File: config.mk
export PLATFORM = asap7
export DESIGN_NAME = id_ex_stage
export DESIGN_NICKNAME = d
export VERILOG_FILES = /design/src/rtl/id_ex_stage.sv
export SDC_FILE = /design/constraint.sdc
export NUM_CORES = 1
export LEC_CHECK = 0
export BUFFER_PORTS_ARGS = -buffer_cell BUFx2_ASAP7_75t_R
export CAP_MARGIN = 30
export CELL_PAD_IN_SITES_DETAIL_PLACEMENT = 0
export CELL_PAD_IN_SITES_GLOBAL_PLACEMENT = 1
export CORE_MARGIN = 0.5
export CORE_UTILIZATION = 25
export CORNER = TC
export CTS_BUF_LIST = BUFx4_ASAP7_75t_R
export DETAILED_ROUTE_END_ITERATION = 10
export PLACE_DENSITY = 0.67
export SLEW_MARGIN = 20
export SYNTH_ARGS = -nofsm -noshare
export SYNTH_HDL_FRONTEND = slang
export SYNTH_SLANG_ARGS = --single-unit
export TNS_END_PERCENT = 20
File: constraint.sdc
# times in ps, capacitances in fF
create_clock -name clk -period 342 [get_ports clk]
set_clock_uncertainty 5 [all_clocks]
set_input_delay 68.4 -clock clk [delete_from_list [all_inputs] [get_ports clk]]
set_output_delay 68.4 -clock clk [all_outputs]
set_load 1 [all_outputs]
File: src/rtl/id_ex_stage.sv
// ID/EX pipeline register with forwarding-select and load-use hazard logic; one cycle ID->EX latency.
// Backpressure: hold freezes the stage, a load-use hazard inserts one bubble, and both raise stall unless flush kills ID.
module id_ex_stage #(
    parameter int XLEN = 32,
    parameter int REGW = 5
) (
    input  logic            clk,
    input  logic            reset_n,

    input  logic            id_valid,
    input  logic [XLEN-1:0] id_pc,
    input  logic [XLEN-1:0] id_rs1_data,
    input  logic [XLEN-1:0] id_rs2_data,
    input  logic [XLEN-1:0] id_imm,
    input  logic [REGW-1:0] id_rs1,
    input  logic [REGW-1:0] id_rs2,
    input  logic [REGW-1:0] id_rd,
    input  logic [3:0]      id_aluop,
    input  logic            id_alusrc,
    input  logic            id_regwrite,
    input  logic            id_memread,
    input  logic            id_memwrite,
    input  logic            id_memtoreg,

    input  logic            flush,
    input  logic            hold,

    input  logic            exmem_regwrite,
    input  logic [REGW-1:0] exmem_rd,
    input  logic            memwb_regwrite,
    input  logic [REGW-1:0] memwb_rd,

    output logic            ex_valid,
    output logic            ex_alusrc,
    output logic            ex_regwrite,
    output logic            ex_memread,
    output logic            ex_memwrite,
    output logic            ex_memtoreg,
    output logic [XLEN-1:0] ex_pc,
    output logic [XLEN-1:0] ex_a,
    output logic [XLEN-1:0] ex_b,
    output logic [XLEN-1:0] ex_imm,
    output logic [REGW-1:0] ex_rs1,
    output logic [REGW-1:0] ex_rs2,
    output logic [REGW-1:0] ex_rd,
    output logic [3:0]      ex_aluop,

    output logic [1:0]      sel_a,
    output logic [1:0]      sel_b,
    output logic            stall,
    output logic [31:0]     stall_count
);

    typedef struct packed {
        logic            valid;
        logic            alusrc;
        logic            regwrite;
        logic            memread;
        logic            memwrite;
        logic            memtoreg;
        logic [3:0]      aluop;
        logic [REGW-1:0] rs1;
        logic [REGW-1:0] rs2;
        logic [REGW-1:0] rd;
        logic [XLEN-1:0] pc;
        logic [XLEN-1:0] a;
        logic [XLEN-1:0] b;
        logic [XLEN-1:0] imm;
    } ex_t;

    ex_t         ex_q;
    ex_t         ex_d;
    logic [31:0] cnt_q;
    logic [31:0] cnt_d;
    logic        hazard;

    // EX/MEM result is younger than WB, so it wins; x0 is hardwired and never forwarded.
    function automatic logic [1:0] fwd_sel(
        input logic [REGW-1:0] rs,
        input logic            mem_we,
        input logic [REGW-1:0] mem_rd,
        input logic            wb_we,
        input logic [REGW-1:0] wb_rd
    );
        logic [1:0] sel;
        sel = 2'b00;
        if (mem_we && (mem_rd != '0) && (mem_rd == rs)) begin
            sel = 2'b10;
        end else if (wb_we && (wb_rd != '0) && (wb_rd == rs)) begin
            sel = 2'b01;
        end
        return sel;
    endfunction

    always_comb begin
        hazard = id_valid & ex_q.valid & ex_q.memread & (ex_q.rd != '0)
               & ((ex_q.rd == id_rs1) | (ex_q.rd == id_rs2));
        stall  = ~flush & (hold | hazard);
        sel_a  = fwd_sel(ex_q.rs1, exmem_regwrite, exmem_rd, memwb_regwrite, memwb_rd);
        sel_b  = fwd_sel(ex_q.rs2, exmem_regwrite, exmem_rd, memwb_regwrite, memwb_rd);
    end

    always_comb begin
        ex_d  = ex_q;
        cnt_d = cnt_q;
        if (flush) begin
            ex_d = '0;
        end else if (!hold) begin
            if (hazard) begin
                ex_d = '0;
                if (cnt_q != 32'hFFFF_FFFF) begin
                    cnt_d = cnt_q + 32'd1;
                end
            end else begin
                // Non-valid slots carry no side effects, so their control bits are zeroed.
                ex_d.valid    = id_valid;
                ex_d.alusrc   = id_valid & id_alusrc;
                ex_d.regwrite = id_valid & id_regwrite;
                ex_d.memread  = id_valid & id_memread;
                ex_d.memwrite = id_valid & id_memwrite;
                ex_d.memtoreg = id_valid & id_memtoreg;
                ex_d.aluop    = id_aluop;
                ex_d.rs1      = id_rs1;
                ex_d.rs2      = id_rs2;
                ex_d.rd       = id_rd;
                ex_d.pc       = id_pc;
                ex_d.a        = id_rs1_data;
                ex_d.b        = id_rs2_data;
                ex_d.imm      = id_imm;
            end
        end
    end

    always_ff @(posedge clk or negedge reset_n) begin
        if (!reset_n) begin
            ex_q  <= '0;
            cnt_q <= '0;
        end else begin
            ex_q  <= ex_d;
            cnt_q <= cnt_d;
        end
    end

    assign ex_valid    = ex_q.valid;
    assign ex_alusrc   = ex_q.alusrc;
    assign ex_regwrite = ex_q.regwrite;
    assign ex_memread  = ex_q.memread;
    assign ex_memwrite = ex_q.memwrite;
    assign ex_memtoreg = ex_q.memtoreg;
    assign ex_pc       = ex_q.pc;
    assign ex_a        = ex_q.a;
    assign ex_b        = ex_q.b;
    assign ex_imm      = ex_q.imm;
    assign ex_rs1      = ex_q.rs1;
    assign ex_rs2      = ex_q.rs2;
    assign ex_rd       = ex_q.rd;
    assign ex_aluop    = ex_q.aluop;
    assign stall_count = cnt_q;

endmodule

File: asap7_excerpts/config.mk
# Excerpt of asap7/config.mk
# The design's config.mk overrides what is set with ?=.
export DONT_USE_CELLS          = *x1p*_ASAP7* *xp*_ASAP7*
export DONT_USE_CELLS          += SDF* ICG*
export PLACE_DENSITY ?= 0.60
export MIN_ROUTING_LAYER       ?= M2
export MIN_CLK_ROUTING_LAYER   ?= M4
export MAX_ROUTING_LAYER       ?= M7
File: asap7_excerpts/tech.lef
# Excerpt of asap7/lef/asap7_tech_1x_201209.lef
LAYER M1
  TYPE ROUTING ;
  DIRECTION VERTICAL ;
  PITCH 0.036 ;
  WIDTH 0.018 ;
END M1
LAYER M2
  TYPE ROUTING ;
  DIRECTION HORIZONTAL ;
  WIDTH 0.018 ;
  PITCH 0.045 0.036 ;
END M2
LAYER M3
  TYPE ROUTING ;
  DIRECTION VERTICAL ;
  PITCH 0.036 ;
  WIDTH 0.018 ;
END M3
LAYER M4
  TYPE ROUTING ;
  DIRECTION HORIZONTAL ;
  PITCH 0.048 ;
  WIDTH 0.024 ;
END M4
LAYER M5
  TYPE ROUTING ;
  DIRECTION VERTICAL ;
  PITCH 0.048 ;
  WIDTH 0.024 ;
END M5
LAYER M6
  TYPE ROUTING ;
  DIRECTION HORIZONTAL ;
  PITCH 0.064 ;
  WIDTH 0.032 ;
END M6
LAYER M7
  TYPE ROUTING ;
  DIRECTION VERTICAL ;
  PITCH 0.064 ;
  WIDTH 0.032 ;
  TYPE ROUTING ;
  DIRECTION VERTICAL ;
END M7
# Excerpt of asap7/lef/asap7sc7p5t_28_R_1x_220121a.lef
SITE asap7sc7p5t
  CLASS CORE ;
  SIZE 0.054 BY 0.270 ;
END asap7sc7p5t
File: asap7_excerpts/setRC.tcl
# Excerpt of asap7/setRC.tcl
# kohm/um and fF/um, for estimates until the routed wires are extracted.
set_layer_rc -layer M2 -resistance 4.62311E-02 -capacitance 1.84542E-01
set_layer_rc -layer M3 -resistance 3.63251E-02 -capacitance 1.53955E-01
set_layer_rc -layer M4 -resistance 2.03083E-02 -capacitance 1.89434E-01
set_layer_rc -layer M5 -resistance 1.93005E-02 -capacitance 1.71593E-01
set_layer_rc -layer M6 -resistance 1.18619E-02 -capacitance 1.76146E-01
set_layer_rc -layer M7 -resistance 1.25311E-02 -capacitance 1.47030E-01
set_wire_rc -signal -resistance 3.23151E-02 -capacitance 1.73323E-01
set_wire_rc -clock -resistance 5.13971E-02 -capacitance 1.44549E-01
File: asap7_excerpts/cells.lib
/* An excerpt, not the whole library; the values are those that the flow read. Cells: for some kinds
   of gate, the type with the most instances after synthesis of the first run. Some cells of the
   worst setup path after synthesis of the first run are included. Delay tables are given for some
   arcs of that path, cut to the rows and columns near its slews and loads. Of an arc's conditions,
   only those that set its delay on the path are kept. Further tables are examples, with their first
   few index points only. Units and nominal conditions, the same in each file, are given once.
   Everything else is left out. */
/* asap7/lib/NLDM/asap7sc7p5t_AO_RVT_TT_nldm_211120.lib.gz */
library (asap7sc7p5t_AO_RVT_TT_nldm_211120) {
  delay_model : table_lookup;
  capacitive_load_unit (1,ff);
  leakage_power_unit : "1pW";
  time_unit : "1ps";
  voltage_unit : "1V";
  nom_temperature : 25;
  nom_voltage : 0.7;
  operating_conditions (PVT_0P7V_25C) {
    process : 1;
    temperature : 25;
    voltage : 0.7;
  }
  lu_table_template (delay_template_7x7_x1) {
    variable_1 : input_net_transition;
    variable_2 : total_output_net_capacitance;
  }
  cell (AO21x1_ASAP7_75t_R) {
    area : 0.08748;
    pin (Y) {
      direction : output;
      function : "(A1 * A2) + (B)";
      max_capacitance : 46.08;
      timing () {
        related_pin : "A1";
        timing_sense : positive_unate;
        timing_type : combinational;
        cell_fall (delay_template_7x7_x1) {
          index_1 ("10, 20, 40");
          index_2 ("0.72, 1.44, 2.88");
          values ( \
            "21.1685, 24.2102, 29.479", \
            "24.4273, 27.4572, 32.7291", \
            "29.9196, 33.0527, 38.3962" \
          );
        }
      }
    }
    pin (A1) {
      direction : input;
      capacitance : 0.556025;
    }
    pin (A2) {
      direction : input;
      capacitance : 0.57002;
    }
    pin (B) {
      direction : input;
      capacitance : 0.570737;
    }
  }
  cell (AO32x1_ASAP7_75t_R) {
    area : 0.11664;
    leakage_power () {
      value : 118.948;
    }
    pin (Y) {
      direction : output;
      function : "(A1 * A2 * A3) + (B1 * B2)";
      max_capacitance : 46.08;
    }
    pin (A1) {
      direction : input;
      capacitance : 0.502399;
    }
    pin (A2) {
      direction : input;
      capacitance : 0.416872;
    }
    pin (A3) {
      direction : input;
      capacitance : 0.465327;
    }
    pin (B1) {
      direction : input;
      capacitance : 0.443051;
    }
    pin (B2) {
      direction : input;
      capacitance : 0.401133;
    }
  }
}
/* asap7/lib/NLDM/asap7sc7p5t_INVBUF_RVT_TT_nldm_220122.lib.gz */
library (asap7sc7p5t_INVBUF_RVT_TT_nldm_211120) {
  lu_table_template (delay_template_7x7_x1) {
    variable_1 : input_net_transition;
    variable_2 : total_output_net_capacitance;
  }
  cell (BUFx2_ASAP7_75t_R) {
    area : 0.0729;
    leakage_power () {
      value : 136.426;
    }
    pin (Y) {
      direction : output;
      function : "A";
      max_capacitance : 92.16;
    }
    pin (A) {
      direction : input;
      capacitance : 0.534279;
    }
  }
  cell (BUFx3_ASAP7_75t_R) {
    area : 0.08748;
    pin (Y) {
      direction : output;
      function : "A";
      max_capacitance : 92.16;
      timing () {
        related_pin : "A";
        timing_sense : positive_unate;
        timing_type : combinational;
        cell_fall (delay_template_7x7_x1) {
          index_1 ("10, 20");
          index_2 ("1.44, 2.88, 5.76, 11.52");
          values ( \
            "18.3329, 20.5664, 24.3236, 30.9962", \
            "22.0225, 24.2364, 27.9728, 34.4761" \
          );
        }
      }
    }
    pin (A) {
      direction : input;
      capacitance : 0.62959;
    }
  }
  cell (INVx1_ASAP7_75t_R) {
    area : 0.04374;
    leakage_power () {
      value : 51.1588;
    }
    pin (Y) {
      direction : output;
      function : "!A";
      max_capacitance : 46.08;
    }
    pin (A) {
      direction : input;
      capacitance : 0.619928;
    }
  }
}
/* asap7/lib/NLDM/asap7sc7p5t_SEQ_RVT_TT_nldm_220123.lib */
library (asap7sc7p5t_SEQ_RVT_TT_nldm_220123) {
  lu_table_template (delay_template_7x7) {
    variable_1 : input_net_transition;
    variable_2 : total_output_net_capacitance;
  }
  power_lut_template (passive_power_template_7x1) {
    variable_1 : input_transition_time;
  }
  cell (DFFASRHQNx1_ASAP7_75t_R) {
    area : 0.37908;
    leakage_power () {
      value : 288.555;
    }
    pin (QN) {
      direction : output;
      function : "IQN";
      max_capacitance : 46.08;
      timing () {
        related_pin : "CLK";
        timing_sense : non_unate;
        timing_type : rising_edge;
        cell_rise (delay_template_7x7) {
          index_1 ("5, 10");
          index_2 ("2.88, 5.76");
          values ( \
            "65.0016, 79.1087", \
            "66.7304, 80.8384" \
          );
        }
      }
    }
    pin (CLK) {
      direction : input;
      capacitance : 0.462899;
      internal_power () {
        when : "(!D * !RESETN * !SETN * !QN)";
        rise_power (passive_power_template_7x1) {
          index_1 ("5, 10, 20");
          values ( \
            "0.267014, 0.264108, 0.259228" \
          );
        }
      }
    }
    pin (D) {
      direction : input;
      capacitance : 0.561679;
    }
    pin (RESETN) {
      direction : input;
      capacitance : 0.73979;
    }
    pin (SETN) {
      direction : input;
      capacitance : 1.07945;
    }
    ff (IQN,IQNN) {
      clear : "!SETN";
      clocked_on : "CLK";
      next_state : "!D";
      preset : "!RESETN";
    }
  }
}
/* asap7/lib/NLDM/asap7sc7p5t_SIMPLE_RVT_TT_nldm_211120.lib.gz */
library (asap7sc7p5t_SIMPLE_RVT_TT_nldm_211120) {
  lu_table_template (delay_template_7x7_x1) {
    variable_1 : input_net_transition;
    variable_2 : total_output_net_capacitance;
  }
  cell (XNOR2x2_ASAP7_75t_R) {
    area : 0.16038;
    leakage_power () {
      value : 236.537;
    }
    pin (Y) {
      direction : output;
      function : "(A * B) + (!A * !B)";
      max_capacitance : 92.16;
      timing () {
        related_pin : "A";
        timing_sense : negative_unate;
        timing_type : combinational;
        when : "!B";
        cell_fall (delay_template_7x7_x1) {
          index_1 ("20, 40, 80, 160");
          index_2 ("1.44, 2.88");
          values ( \
            "38.5392, 42.1549", \
            "43.2003, 46.8208", \
            "49.7252, 53.332", \
            "58.8622, 62.4794" \
          );
        }
      }
    }
    pin (A) {
      direction : input;
      capacitance : 0.972655;
    }
    pin (B) {
      direction : input;
      capacitance : 0.940348;
    }
  }
}
After elaboration in Yosys (flattened, before gate mapping). Index checks and enable logic that the tools add are counted.

Logic and storage cells: 55. ROM bits: 0. Memories: 0. Output and inout bits: 190. Memory bits (writable): 0. Bits of input ports: 169. Bits in registers: 185. Latch bits: 0.

Order comparisons: 0. Add/sub/neg operators: 1. Bitwise logic cells: 14. Div/mod/pow operators: 0. Reduce and logical (&&, ||, !) cells: 10. Mux-type cells: 7. Shifts and indexed selects: 0. Eq/ne operators: 8. $mul: 0.

Operators with widths (count): $mux W153 (3); $add A32 B1 Y32 const B (1); $ne A32 B32 Y1 const B (1); $eq A5 B5 Y1 (6); $reduce_bool A5 Y1 (3); $and A1 B1 Y1 (10); $logic_and A1 B1 Y1 (6); $mux W2 (2); $reduce_and A4 Y1 (1); $mux W1 (2); $ne A2 B2 Y1 const B (1); $not A1 Y1 (2); $or A1 B1 Y1 (2).

Depth between registers and ports, before layout. Gate-level depths: netlist of the first run.

Depth in word-level cells: 7. Mapped depth: 7. Gate-level depth less buffers: 5.

Least setup slack after synthesis of the first run. Ideal clock, no wire load.

Path type: register to register. From: register ex_q, in the netlist ex_rd[2]. To: register cnt_q[23], in the netlist stall_count[23]. Cell stages (with the launch flop): 8. Clock period less this slack: 332.0 ps. Arrival time: 300.2 ps. Setup slack: 10.0 ps. Buffers on the path: 2. Library setup time: 26.8 ps. Required time: 310.2 ps. Path through: DFFASRHQNx1 XNOR2x2 OR5x1 AO21x1 BUFx3 BUFx3 OR5x1 AOI22x1.

Word-level cells in the longest chain between the ends: 4. Elaborated cells between the ends (all ways): 7. Classes of those cells: eq/ne: 2; bitwise: 3; reduce/logical: 2.

RTL lines: start: declaration (line 71) `ex_t ex_q;`; start signal: assignment (line 136) `ex_q <= '0;`; start signal: assignment (line 139) `ex_q <= ex_d;`; $eq A5 B5 Y1 or $reduce_bool A5 Y1 (tied branches) (line 97, 96); $or A1 B1 Y1 or $and A1 B1 Y1 (tied branches) (line 97, 96); $and A1 B1 Y1 * (line 97) `& ((ex_q.rd == id_rs1) | (ex_q.rd == id_rs2));`; $reduce_and A4 Y1 (no line) *; end signal: assignment (line 140) `cnt_q <= cnt_d;`; end: declaration (line 73) `logic [31:0] cnt_q;`.

Mark *: on every way between the ends. The rest lies on a longest branch, timed or not. A chain may end at the register's enable or synchronous reset.

Worst setup path in the final report of the first run.
From: register ex_q, in the netlist ex_rd[3]. To: output port stall.

Word-level cells in the longest chain between the ends: 5. Elaborated cells between the ends (all ways): 8. Classes of those cells: eq/ne: 2; bitwise: 5; reduce/logical: 1.

RTL lines: $eq A5 B5 Y1 or $reduce_bool A5 Y1 (tied branches) (line 97, 96); $or A1 B1 Y1 or $and A1 B1 Y1 (tied branches) (line 97, 96); $and A1 B1 Y1 * (line 97); $or A1 B1 Y1 * (line 98) `stall = ~flush & (hold | hazard);`; $and A1 B1 Y1 * (line 98); end: declaration (line 50) `output logic stall,`.

Marks and branches as above.

The excerpt's cells in the synthesized netlist of the first run.
Cells by type: INVx1 (count 191, area 8.354 sq um); DFFASRHQNx1 (count 185, area 70.130 sq um); AO32x1 (count 153, area 17.846 sq um); BUFx2 (count 43, area 3.135 sq um); XNOR2x2 (count 33, area 5.293 sq um); BUFx3 (count 11, area 0.962 sq um); AO21x1 (count 3, area 0.262 sq um); types not in the excerpt (20) (count 119, area 13.253 sq um); total (count 738, area 119.235 sq um).

Cell delays on the worst setup path before layout of the first run. Ideal clock, no wire load.

Path type: register to register. Clock arrival at the launching flip-flop: 0.0 ps.

Arc by arc: DFFASRHQNx1 (arc CLK -> QN, transitions rise -> rise, slew at the input 0.0 ps, fanout 4, load 3.02 fF, cell delay 64.0 ps, output arrival 64.0 ps); XNOR2x2 (arc A -> Y, transitions rise -> fall, slew at the input 40.5 ps, fanout 1, load 0.51 fF, cell delay 40.9 ps, output arrival 104.9 ps); OR5x1 (arc E -> Y, transitions fall -> fall, slew at the input 9.2 ps, fanout 3, load 2.21 fF, cell delay 54.8 ps, output arrival 159.7 ps); AO21x1 (arc A1 -> Y, transitions fall -> fall, slew at the input 26.9 ps, fanout 2, load 1.16 fF, cell delay 28.2 ps, output arrival 187.9 ps); BUFx3 (arc A -> Y, transitions fall -> fall, slew at the input 13.0 ps, fanout 10, load 5.51 fF, cell delay 25.1 ps, output arrival 213.0 ps); BUFx3 (arc A -> Y, transitions fall -> fall, slew at the input 17.0 ps, fanout 10, load 5.95 fF, cell delay 27.1 ps, output arrival 240.1 ps); OR5x1 (arc B -> Y, transitions fall -> fall, slew at the input 17.9 ps, fanout 1, load 0.98 fF, cell delay 44.6 ps, output arrival 284.7 ps); AOI22x1 (arc B1 -> Y, transitions fall -> rise, slew at the input 18.1 ps, fanout 1, load 0.56 fF, cell delay 15.5 ps, output arrival 300.2 ps).

Arrival time: 300.2 ps. Required time: 310.2 ps. Setup slack: 10.0 ps.

==> results.cfg, run 1 <==
[sta]
tightest_slew_ps = 367
tns_ps = -689
setup_viol = 68
period_minus_slack_ps = 421
slew_headroom_pct = -14.8
fmax_mhz = 2370
hold_violations = 0
holdWs_ps = 10.7
rsz0062_at_grt = yes
slew_viol_final = 92
worst_slack_ps = -79.1
post-route-period-util_pct = 123

[power_and_ir_drop]
peakVddDrop_v = 0.00347
swShare_pct = 36.2
p_seq_share_pct = 41.1
p_clk_share_pct = 35.2
intPower_mw = 0.710
power_switching_mw = 0.402
p_comb_share_pct = 23.7
p_per_area_nw_per_um2 = 6010
leakage_nw = 131

[drt]
wire_per_inst_um = 1.96
drt_iter0_drc = 218
drc_errors = 0
avgViaCountPerCell = 6.34
wirelength_um = 3460
num_vias = 11200
ant_nets = 0
drt_pass1_iterations = 4

[clock_network]
clk_latency_ps = 93
cts_sinks = 185
cts_buffer_depth = 2
htree_levels = 4
clkTransAtPathRegs_ps = 34
ctsRootBufferMaster = BUFx4
cts_buffers = 17
cts_tree = done

[synth]
synthCells = 738
synth-main-ff-cell = DFFASRHQNx1
post-synth-top-area-cell = DFFASRHQNx1
synth_area_leaders = DFFASRHQNx1, AO32x1, INVx1
synth-seq-area-share_pct = 58.8
ys_types = 27
ys_ff_latch = 185
yosys_warnings = 1
synth_top_area_share_pct = 58.8
synthArstFlopShare_pct = 100
syn_area_sq_um = 119
syn_avg_cell_area_sq_um = 0.162

[setup_path]
cp-start-kind = flip-flop
worstPathMaxFanout = 4
critical_path_arrival_ps = 348
required_ps = 269
crit_path_end_kind = primary output
path_class = reg -> out

[status]
violations = slew limit, setup timing
outcome = finished with violations

[placement]
hpwl_um = 2300
io_buffers = 358
gp_congestion = 0.567

[floorplan]
core_area_sq_um = 470
fp.dieArea_sq_um = 522
ios = 359
row_count = 80
die_w_um = 22.8
start_util_pct = 25.4
die_h_um = 22.8

[finish]
drive_gt1_share_pct = 50.1
multi_input_area_sq_um = 36.5
layout_commonest_cell = BUFx2
layout_common_cells = BUFx2, INVx1, DFFASRHQNx1, TIEHIx1, AO32x1
fillers = 2248
register_area_sq_um = 70.1
antenna_cells = 0
final_core_util_pct = 39.4
area_growth_pct = 55.2
fin_nets = 1758

[min_path]
min_path_type = in -> async

[global_routing]
globalRouteOverflowTotal = 0
grt_max_degree = 150
grt_usage_pct = 8.01
grt_pass1_wl_um = 5370
grt_pass1_vias = 10600

[run]
cap_violations = 0
==> Yosys cell counts, types with 3 or more instances <==
library cell / instances
AND4x1: 3
AO21x1: 3
NOR2x1: 6
OR5x1: 11
XNOR2x2: 33
BUFx2: 43
OA21x2: 3
OR4x1: 24
AND5x1: 5
OR2x2: 7
BUFx3: 11
XOR2x2: 20
OR3x1: 20
AND2x2: 3
AOI21x1: 5
DFFASRHQNx1: 185
AO32x1: 153
INVx1: 191
==> registers in the layout (all words and copies together), names as in the netlist <==
| name | cells |
|---|---|
| ex_a | 32 |
| ex_b | 32 |
| ex_imm | 32 |
| ex_pc | 32 |
| stall_count | 32 |
| ex_rd | 5 |
| ex_rs1 | 5 |
| ex_rs2 | 5 |
| ex_aluop | 4 |
| ex_alusrc | 1 |
| ex_memread | 1 |
| ex_memtoreg | 1 |
| ex_memwrite | 1 |
| ex_regwrite | 1 |
| ex_valid | 1 |
==> worst max-delay path, cell delays in order (launching register included) <==
cell,delay (ps)
DFFASRHQNx1,78
XNOR2x2,41
OR5x1,54
AO21x1,29
BUFx3,20
AOI21x1,11
BUFx3,19
==> power groups by stage <==
| stage | clock [mW] | sequential, mW | combinational [mW] |
|---|---|---|---|
| after floorplan | 0 | 0.470 | 0.106 |
| after global placement | 0 | 0.471 | 0.199 |
| after detailed placement | 0 | 0.472 | 0.200 |
| after CTS | 0.403 | 0.457 | 0.250 |
| after global routing | 0.422 | 0.458 | 0.278 |
| final | 0.392 | 0.457 | 0.263 |
==> cells by family after synthesis <==
logic type	count (synthesis)	share of synthesized area, %
buffers and inverters	246	10.5
and+or+nand+nor	85	7.03
other	1	0.0367
AOI/OAI and AO/OA	166	16.2
DFF	185	58.8
xor gates and xnor gates	55	7.42
==> through the flow <==
| stage | worst slack, ps | instance area (sq um) | total power, mW | cells |
|---|---|---|---|---|
| 2_1_floorplan | 10.0 | 127 | 0.576 | 922 |
| 3_3_place_gp | -3.81 | 157 | 0.671 | 1417 |
| 3_5_place_dp | -2.20 | 157 | 0.671 | 1417 |
| 4_1_cts | -86.7 | 181 | 1.11 | 1705 |
| 5_1_grt | -106 | 185 | 1.16 | 1762 |
| 6_report | -79.1 | 185 | 1.11 | 1762 |
==> layer usage <==
metal | vias to the layer above | global-route usage [%] | routed length [um]
M2 | 5996 | 16.4 | 1200
M4 | 237 | 3.91 | 380
M5 | 0 | 3.12 | 169
M3 | 848 | 16.0 | 1700
M1 | 4091 | - | -
M6 | 0 | 0 | 0
M7 | - | 0 | 0
==> repair_timing <==
item / 4_1_cts / 5_1_grt
setup buffers: 3 / 2
endpoints found under the setup margin: 22 / 175
pin swaps: 32 / 71
resized for setup: 7 / 5
endpoints found under the hold margin: 202 / 55
hold buffers: 253 / 55
==> layout make-up <==
| cell class | instances | area share (%) |
|---|---|---|
| Inverter | 191 | 4.53 |
| Clock buffer | 18 | 0.993 |
| Sequential cell | 185 | 37.9 |
| Multi-Input combinational cell | 306 | 19.7 |
| Timing Repair Buffer | 703 | 28.5 |
| Tap cell | 160 | 2.52 |
| Tie cell | 185 | 4.37 |
| Clock inverter | 14 | 1.44 |
==> final timing paths <==
path / slack, ps / cells past startpoint / endpoint / start
max reg2reg: -20 / 7 / stall_count[3] / ex_rd[1]
min: 11 / 3 / ex_memread / reset_n
max: -79 / 6 / stall / ex_rd[3]
min reg2reg: 54 / 1 / stall_count[31] / stall_count[30]
max in group asynchronous: 217 / 4 / stall_count[31] / reset_n
min in group clk: 16 / 4 / ex_pc[8] / id_pc[8]
(Power assumes the default switching activity.)
==> inputs of run 2 (changes only) <==
- ABC_AREA: default -> 1
- CORE_UTILIZATION: 25 -> 38
- PLACE_DENSITY: 0.67 -> 0.88
==> results.cfg, run 2 <==
[clock_network]
cts_tree = done
htree_levels = 4
cts_sinks = 185
clkTransAtPathRegs_ps = 30
cts_buffers = 17
cts_buffer_depth = 2
ctsRootBufferMaster = BUFx4
clk_latency_ps = 80

[floorplan]
start_util_pct = 38.7
die_w_um = 20.5
core_area_sq_um = 372
fp.dieArea_sq_um = 419
die_h_um = 20.5
row_count = 71
ios = 359

[global_routing]
grt_pass1_vias = 11000
globalRouteOverflowTotal = 0
grt_max_degree = 55
grt_usage_pct = 10.1
grt_pass1_wl_um = 5400

[setup_path]
path_class = reg -> out
cp-start-kind = flip-flop
critical_path_arrival_ps = 293
r2r_cells = 10
worstPathMaxFanout = 4
crit_path_end_kind = primary output
required_ps = 269

[placement]
hpwl_um = 2540
gp_congestion = 0.579
io_buffers = 358
postPlaceCellArea_sq_um = 180
post-place-ws_ps = 0.143

[synth]
post-synth-top-area-cell = DFFASRHQNx1
syn_area_sq_um = 144
syn_avg_cell_area_sq_um = 0.144
synthCells = 999
synth_area_leaders = DFFASRHQNx1, OAI22x1, INVx1
synth-seq-area-share_pct = 48.7
ys_types = 32
yosysMostFrequentCell = INVx1
synth_common_cells = INVx1, DFFASRHQNx1, OAI22x1, NOR2x1, NAND2x1
ys_ff_latch = 185
synthArstFlopShare_pct = 100
synth_top_area_share_pct = 48.7
yosys_warnings = 1
synth-main-ff-cell = DFFASRHQNx1

[finish]
fillers = 1822
fin_nets = 1899
antenna_cells = 0
area_growth_pct = 37.1
layout_commonest_cell = BUFx2
stdcell_area_sq_um = 197
final_core_util_pct = 53.1
drive_gt1_share_pct = 39.1
layout_common_cells = BUFx2, INVx1, DFFASRHQNx1, TIEHIx1, OAI22x1

[drt]
avgViaCountPerCell = 6.09
drt_pass1_iterations = 4
m2Wirelength_um = 1270
wirelength_um = 3490
route.m4.wl_um = 457
ant_nets = 0
wl_m3_um = 1650
drt_iter0_drc = 191
drc_errors = 0
wire_per_inst_um = 1.85
num_vias = 11500

[status]
outcome = finished with violations
violations = setup timing

[sta]
setup_viol = 5
fmax_mhz = 2730
slew_viol_final = 0
period_minus_slack_ps = 367
worst_slack_ps = -24.7
slew_headroom_pct = 55.0
rsz0062_at_grt = yes
post-route-period-util_pct = 107
hold_violations = 0
tightest_slew_ps = 144
holdWs_ps = 8.31

[power_and_ir_drop]
power_mw = 1.09
leakage_nw = 139
p_per_area_nw_per_um2 = 5510
peakVddDrop_v = 0.00253

[min_path]
min_path_type = in -> reg
min_path_cells = 3

[run]
cap_violations = 0
run 2: cell count changes after synthesis, moves of 27 or more:
cell and change:
OAI22x1 +152, NOR2x1 +69, BUFx2 -27, AO32x1 -153, NAND2x1 +28, INVx1 +156
run 2: metrics by stage:
step,TNS (ps),cells
CTS,-124,1877
global placement,0,1670
detailed placement,0,1670
floorplan,0,1183
finish,-84.6,1885
global route,-160,1885
run 2: critical path, stage by stage, from the launching register on:
cell and delay, ps:
DFFASRHQNx1 77, XNOR2x2 42, OR3x1 29, OR4x1 36
NOR2x1 13, BUFx3 18
run 2: power breakdown:
part           internal [mW]  switching (mW)
combinational          0.135           0.143
sequential             0.443          0.0254
clock                  0.114           0.226
run 2: cell families (layout without fill, tap and decap cells):
group	Yosys count	in the layout	synth area share, %
DFF	185	185	48.7
and+or+nand+nor	183	183	12.6
buffers and inverters	394	954	15.2
other	1	185	0.0304
xor gates and xnor gates	39	39	4.37
AOI/OAI and AO/OA	197	197	19.1
run 2: path summary, 6_finish.rpt:
path                              to       from  slack (ps)
setup / recovery            sel_b[0]  ex_rs2[1]         -25
hold / removal             ex_rs2[2]  id_rs2[2]           8
setup reg to reg            ex_a[11]   ex_rd[2]          10
hold reg to reg             ex_pc[5]   ex_pc[5]          51
max in group asynchronous  ex_pc[15]    reset_n         200
min in group asynchronous    ex_b[8]    reset_n          15
run 2: layout make-up:
class	count	area (sq um)	area share (%)
Clock buffer	19	1.94	0.983
Clock inverter	13	0.977	0.495
Inverter	353	15.6	7.90
Multi-Input combinational cell	419	51.9	26.3
Sequential cell	185	70.1	35.5
Tap cell	142	4.14	2.10
Tie cell	185	8.09	4.10
Timing Repair Buffer	569	44.5	22.6
run 2: per-layer routing:
metal | track usage (%) | vias up | part of all wire, %
M1 | - | 4296 | -
M2 | 22.9 | 6164 | 36
M3 | 19.6 | 840 | 47
M4 | 4.54 | 171 | 13
M5 | 2.68 | 0 | 3.3
M6 | 0 | 0 | 0
M7 | 0 | - | 0
run 2: repair_timing:
item                                   4_1_cts  5_1_grt
pin swaps                                    6        7
endpoints found under the hold margin      172        0
cloned                                       0        2
setup buffers                               23        8
gates resized for setup                      7        1
hold buffers                               153        0
setup endpoints to repair                   36      147
==> inputs of run 3 (changes only) <==
- MAX_ROUTING_LAYER: default -> M5
- PLACE_DENSITY: 0.88 -> default
- PLACE_DENSITY_LB_ADDON: default -> 0.25
==> results.cfg, run 3 (synthesized netlist as in run 2, its figures left out) <==
[setup_path]
cp-start-kind = flip-flop
r2r-end = ex_b[15]
timing.rr.start = ex_rd[2]
r2r_cells = 10
critical_path_arrival_ps = 296
path_class = reg -> out
crit_path_end_kind = primary output
worstPathMaxFanout = 4
r2r_slack_ps = 9
required_ps = 269

[drt]
drt_iter0_drc = 157
drt_pass1_iterations = 3
drc_errors = 0
avgViaCountPerCell = 5.88
wire_per_inst_um = 1.81
wirelength_um = 3400
m2Wirelength_um = 1350
route.m4.wl_um = 439
num_vias = 11100
ant_nets = 0
top_layer = M5
wl_m3_um = 1460

[placement]
post-place-ws_ps = -4.15
postPlaceCellArea_sq_um = 179
placed_cells = 1670
io_buffers = 358
gp_congestion = 0.623
hpwl_um = 2540

[global_routing]
grt_pass1_wl_um = 5320
grt_pass1_vias = 10600
grt_max_degree = 66
grt_usage_pct = 13.0
globalRouteOverflowTotal = 0

[sta]
rsz0062_at_grt = yes
period_minus_slack_ps = 369
slew_viol_final = 0
slew_headroom_pct = 46.5
post-route-period-util_pct = 108
worst_slack_ps = -27.1
hold_violations = 0
tns_ps = -99.7
setup_viol = 5
holdWs_ps = 8.86
tightest_slew_ps = 171
fmax_mhz = 2710

[status]
outcome = finished with violations
violations = setup timing

[clock_network]
ctsRootBufferMaster = BUFx4
clkTransAtPathRegs_ps = 33
cts_buffer_depth = 2
htree_levels = 4
clk_latency_ps = 81
cts_buffers = 17
cts_tree = done
cts_sinks = 185

[power_and_ir_drop]
leakage_nw = 137
power_mw = 1.10
peakVddDrop_v = 0.00229
p_per_area_nw_per_um2 = 5590

[finish]
stdcell_count = 1880
stdcell_area_sq_um = 198
layout_common_cells = BUFx2, INVx1, DFFASRHQNx1, TIEHIx1, OAI22x1
antenna_cells = 0
layout_commonest_cell = BUFx2
fin_nets = 1895
final_core_util_pct = 53.2
area_growth_pct = 37.3
drive_gt1_share_pct = 38.8

[floorplan]
die_w_um = 20.5
row_count = 71
start_util_pct = 38.7
die_h_um = 20.5
core_area_sq_um = 372
fp.dieArea_sq_um = 419
ios = 359

[min_path]
min_path_type = in -> reg
min_path_cells = 4
hold_end = ex_regwrite
min-delay-start = id_regwrite

[run]
cap_violations = 0
run 3: critical path: stages (launching register included):
cell and delay, ps:
DFFASRHQNx1 80, XNOR2x2 42, OR3x1 26, OR4x1 36
NOR2x1 13, BUFx3 17
run 3: where the power goes:
group | switching, mW | leakage (nW) | total, mW | internal, mW
Clock | 0.249 | 3.73 | 0.364 | 0.115
Sequential | 0.0247 | 28.4 | 0.468 | 0.443
Combinational | 0.141 | 105 | 0.272 | 0.131
Total | 0.415 | 137 | 1.10 | 0.689
run 3: worst max-delay path by stage:
stage          slack, ps      startpoint         endpoint
6_report             -27       ex_rs1[1]         sel_a[0]
4_1_cts              -33       ex_rs1[1]         sel_a[0]
2_1_floorplan         33  stall_count[0]  stall_count[23]
3_3_place_gp          -3        ex_rd[2]          ex_b[2]
5_1_grt              -40       ex_rs2[1]         sel_b[0]
3_5_place_dp          -4        ex_rd[2]       ex_imm[30]
run 3: layout make-up:
class	instances	area, sq um
clock buffer	17	1.74
inverter	353	15.6
timing repair buffer	565	43.3
tap	142	4.14
clock inverter	14	2.67
multi-input combinational	419	51.9
sequential	185	70.1
fill	2067	174
tie	185	8.09
run 3: per-layer routing:
metal / vias to the layer above / GRT usage, %
M2: 5888 / 24.2
M4: 167 / 4.34
M6: 0 / -
M5: 0 / 3.15
M3: 720 / 17.9
M7: - / -
M1: 4287 / -
run 3: repair_timing:
item / CTS / global route
hold endpoints to repair: 168 / 3
cloned: 0 / 1
setup endpoints to repair: 83 / 58
setup buffers: 19 / 6
hold buffers: 151 / 2
resized for setup: 4 / 6
pin swaps: 4 / 1
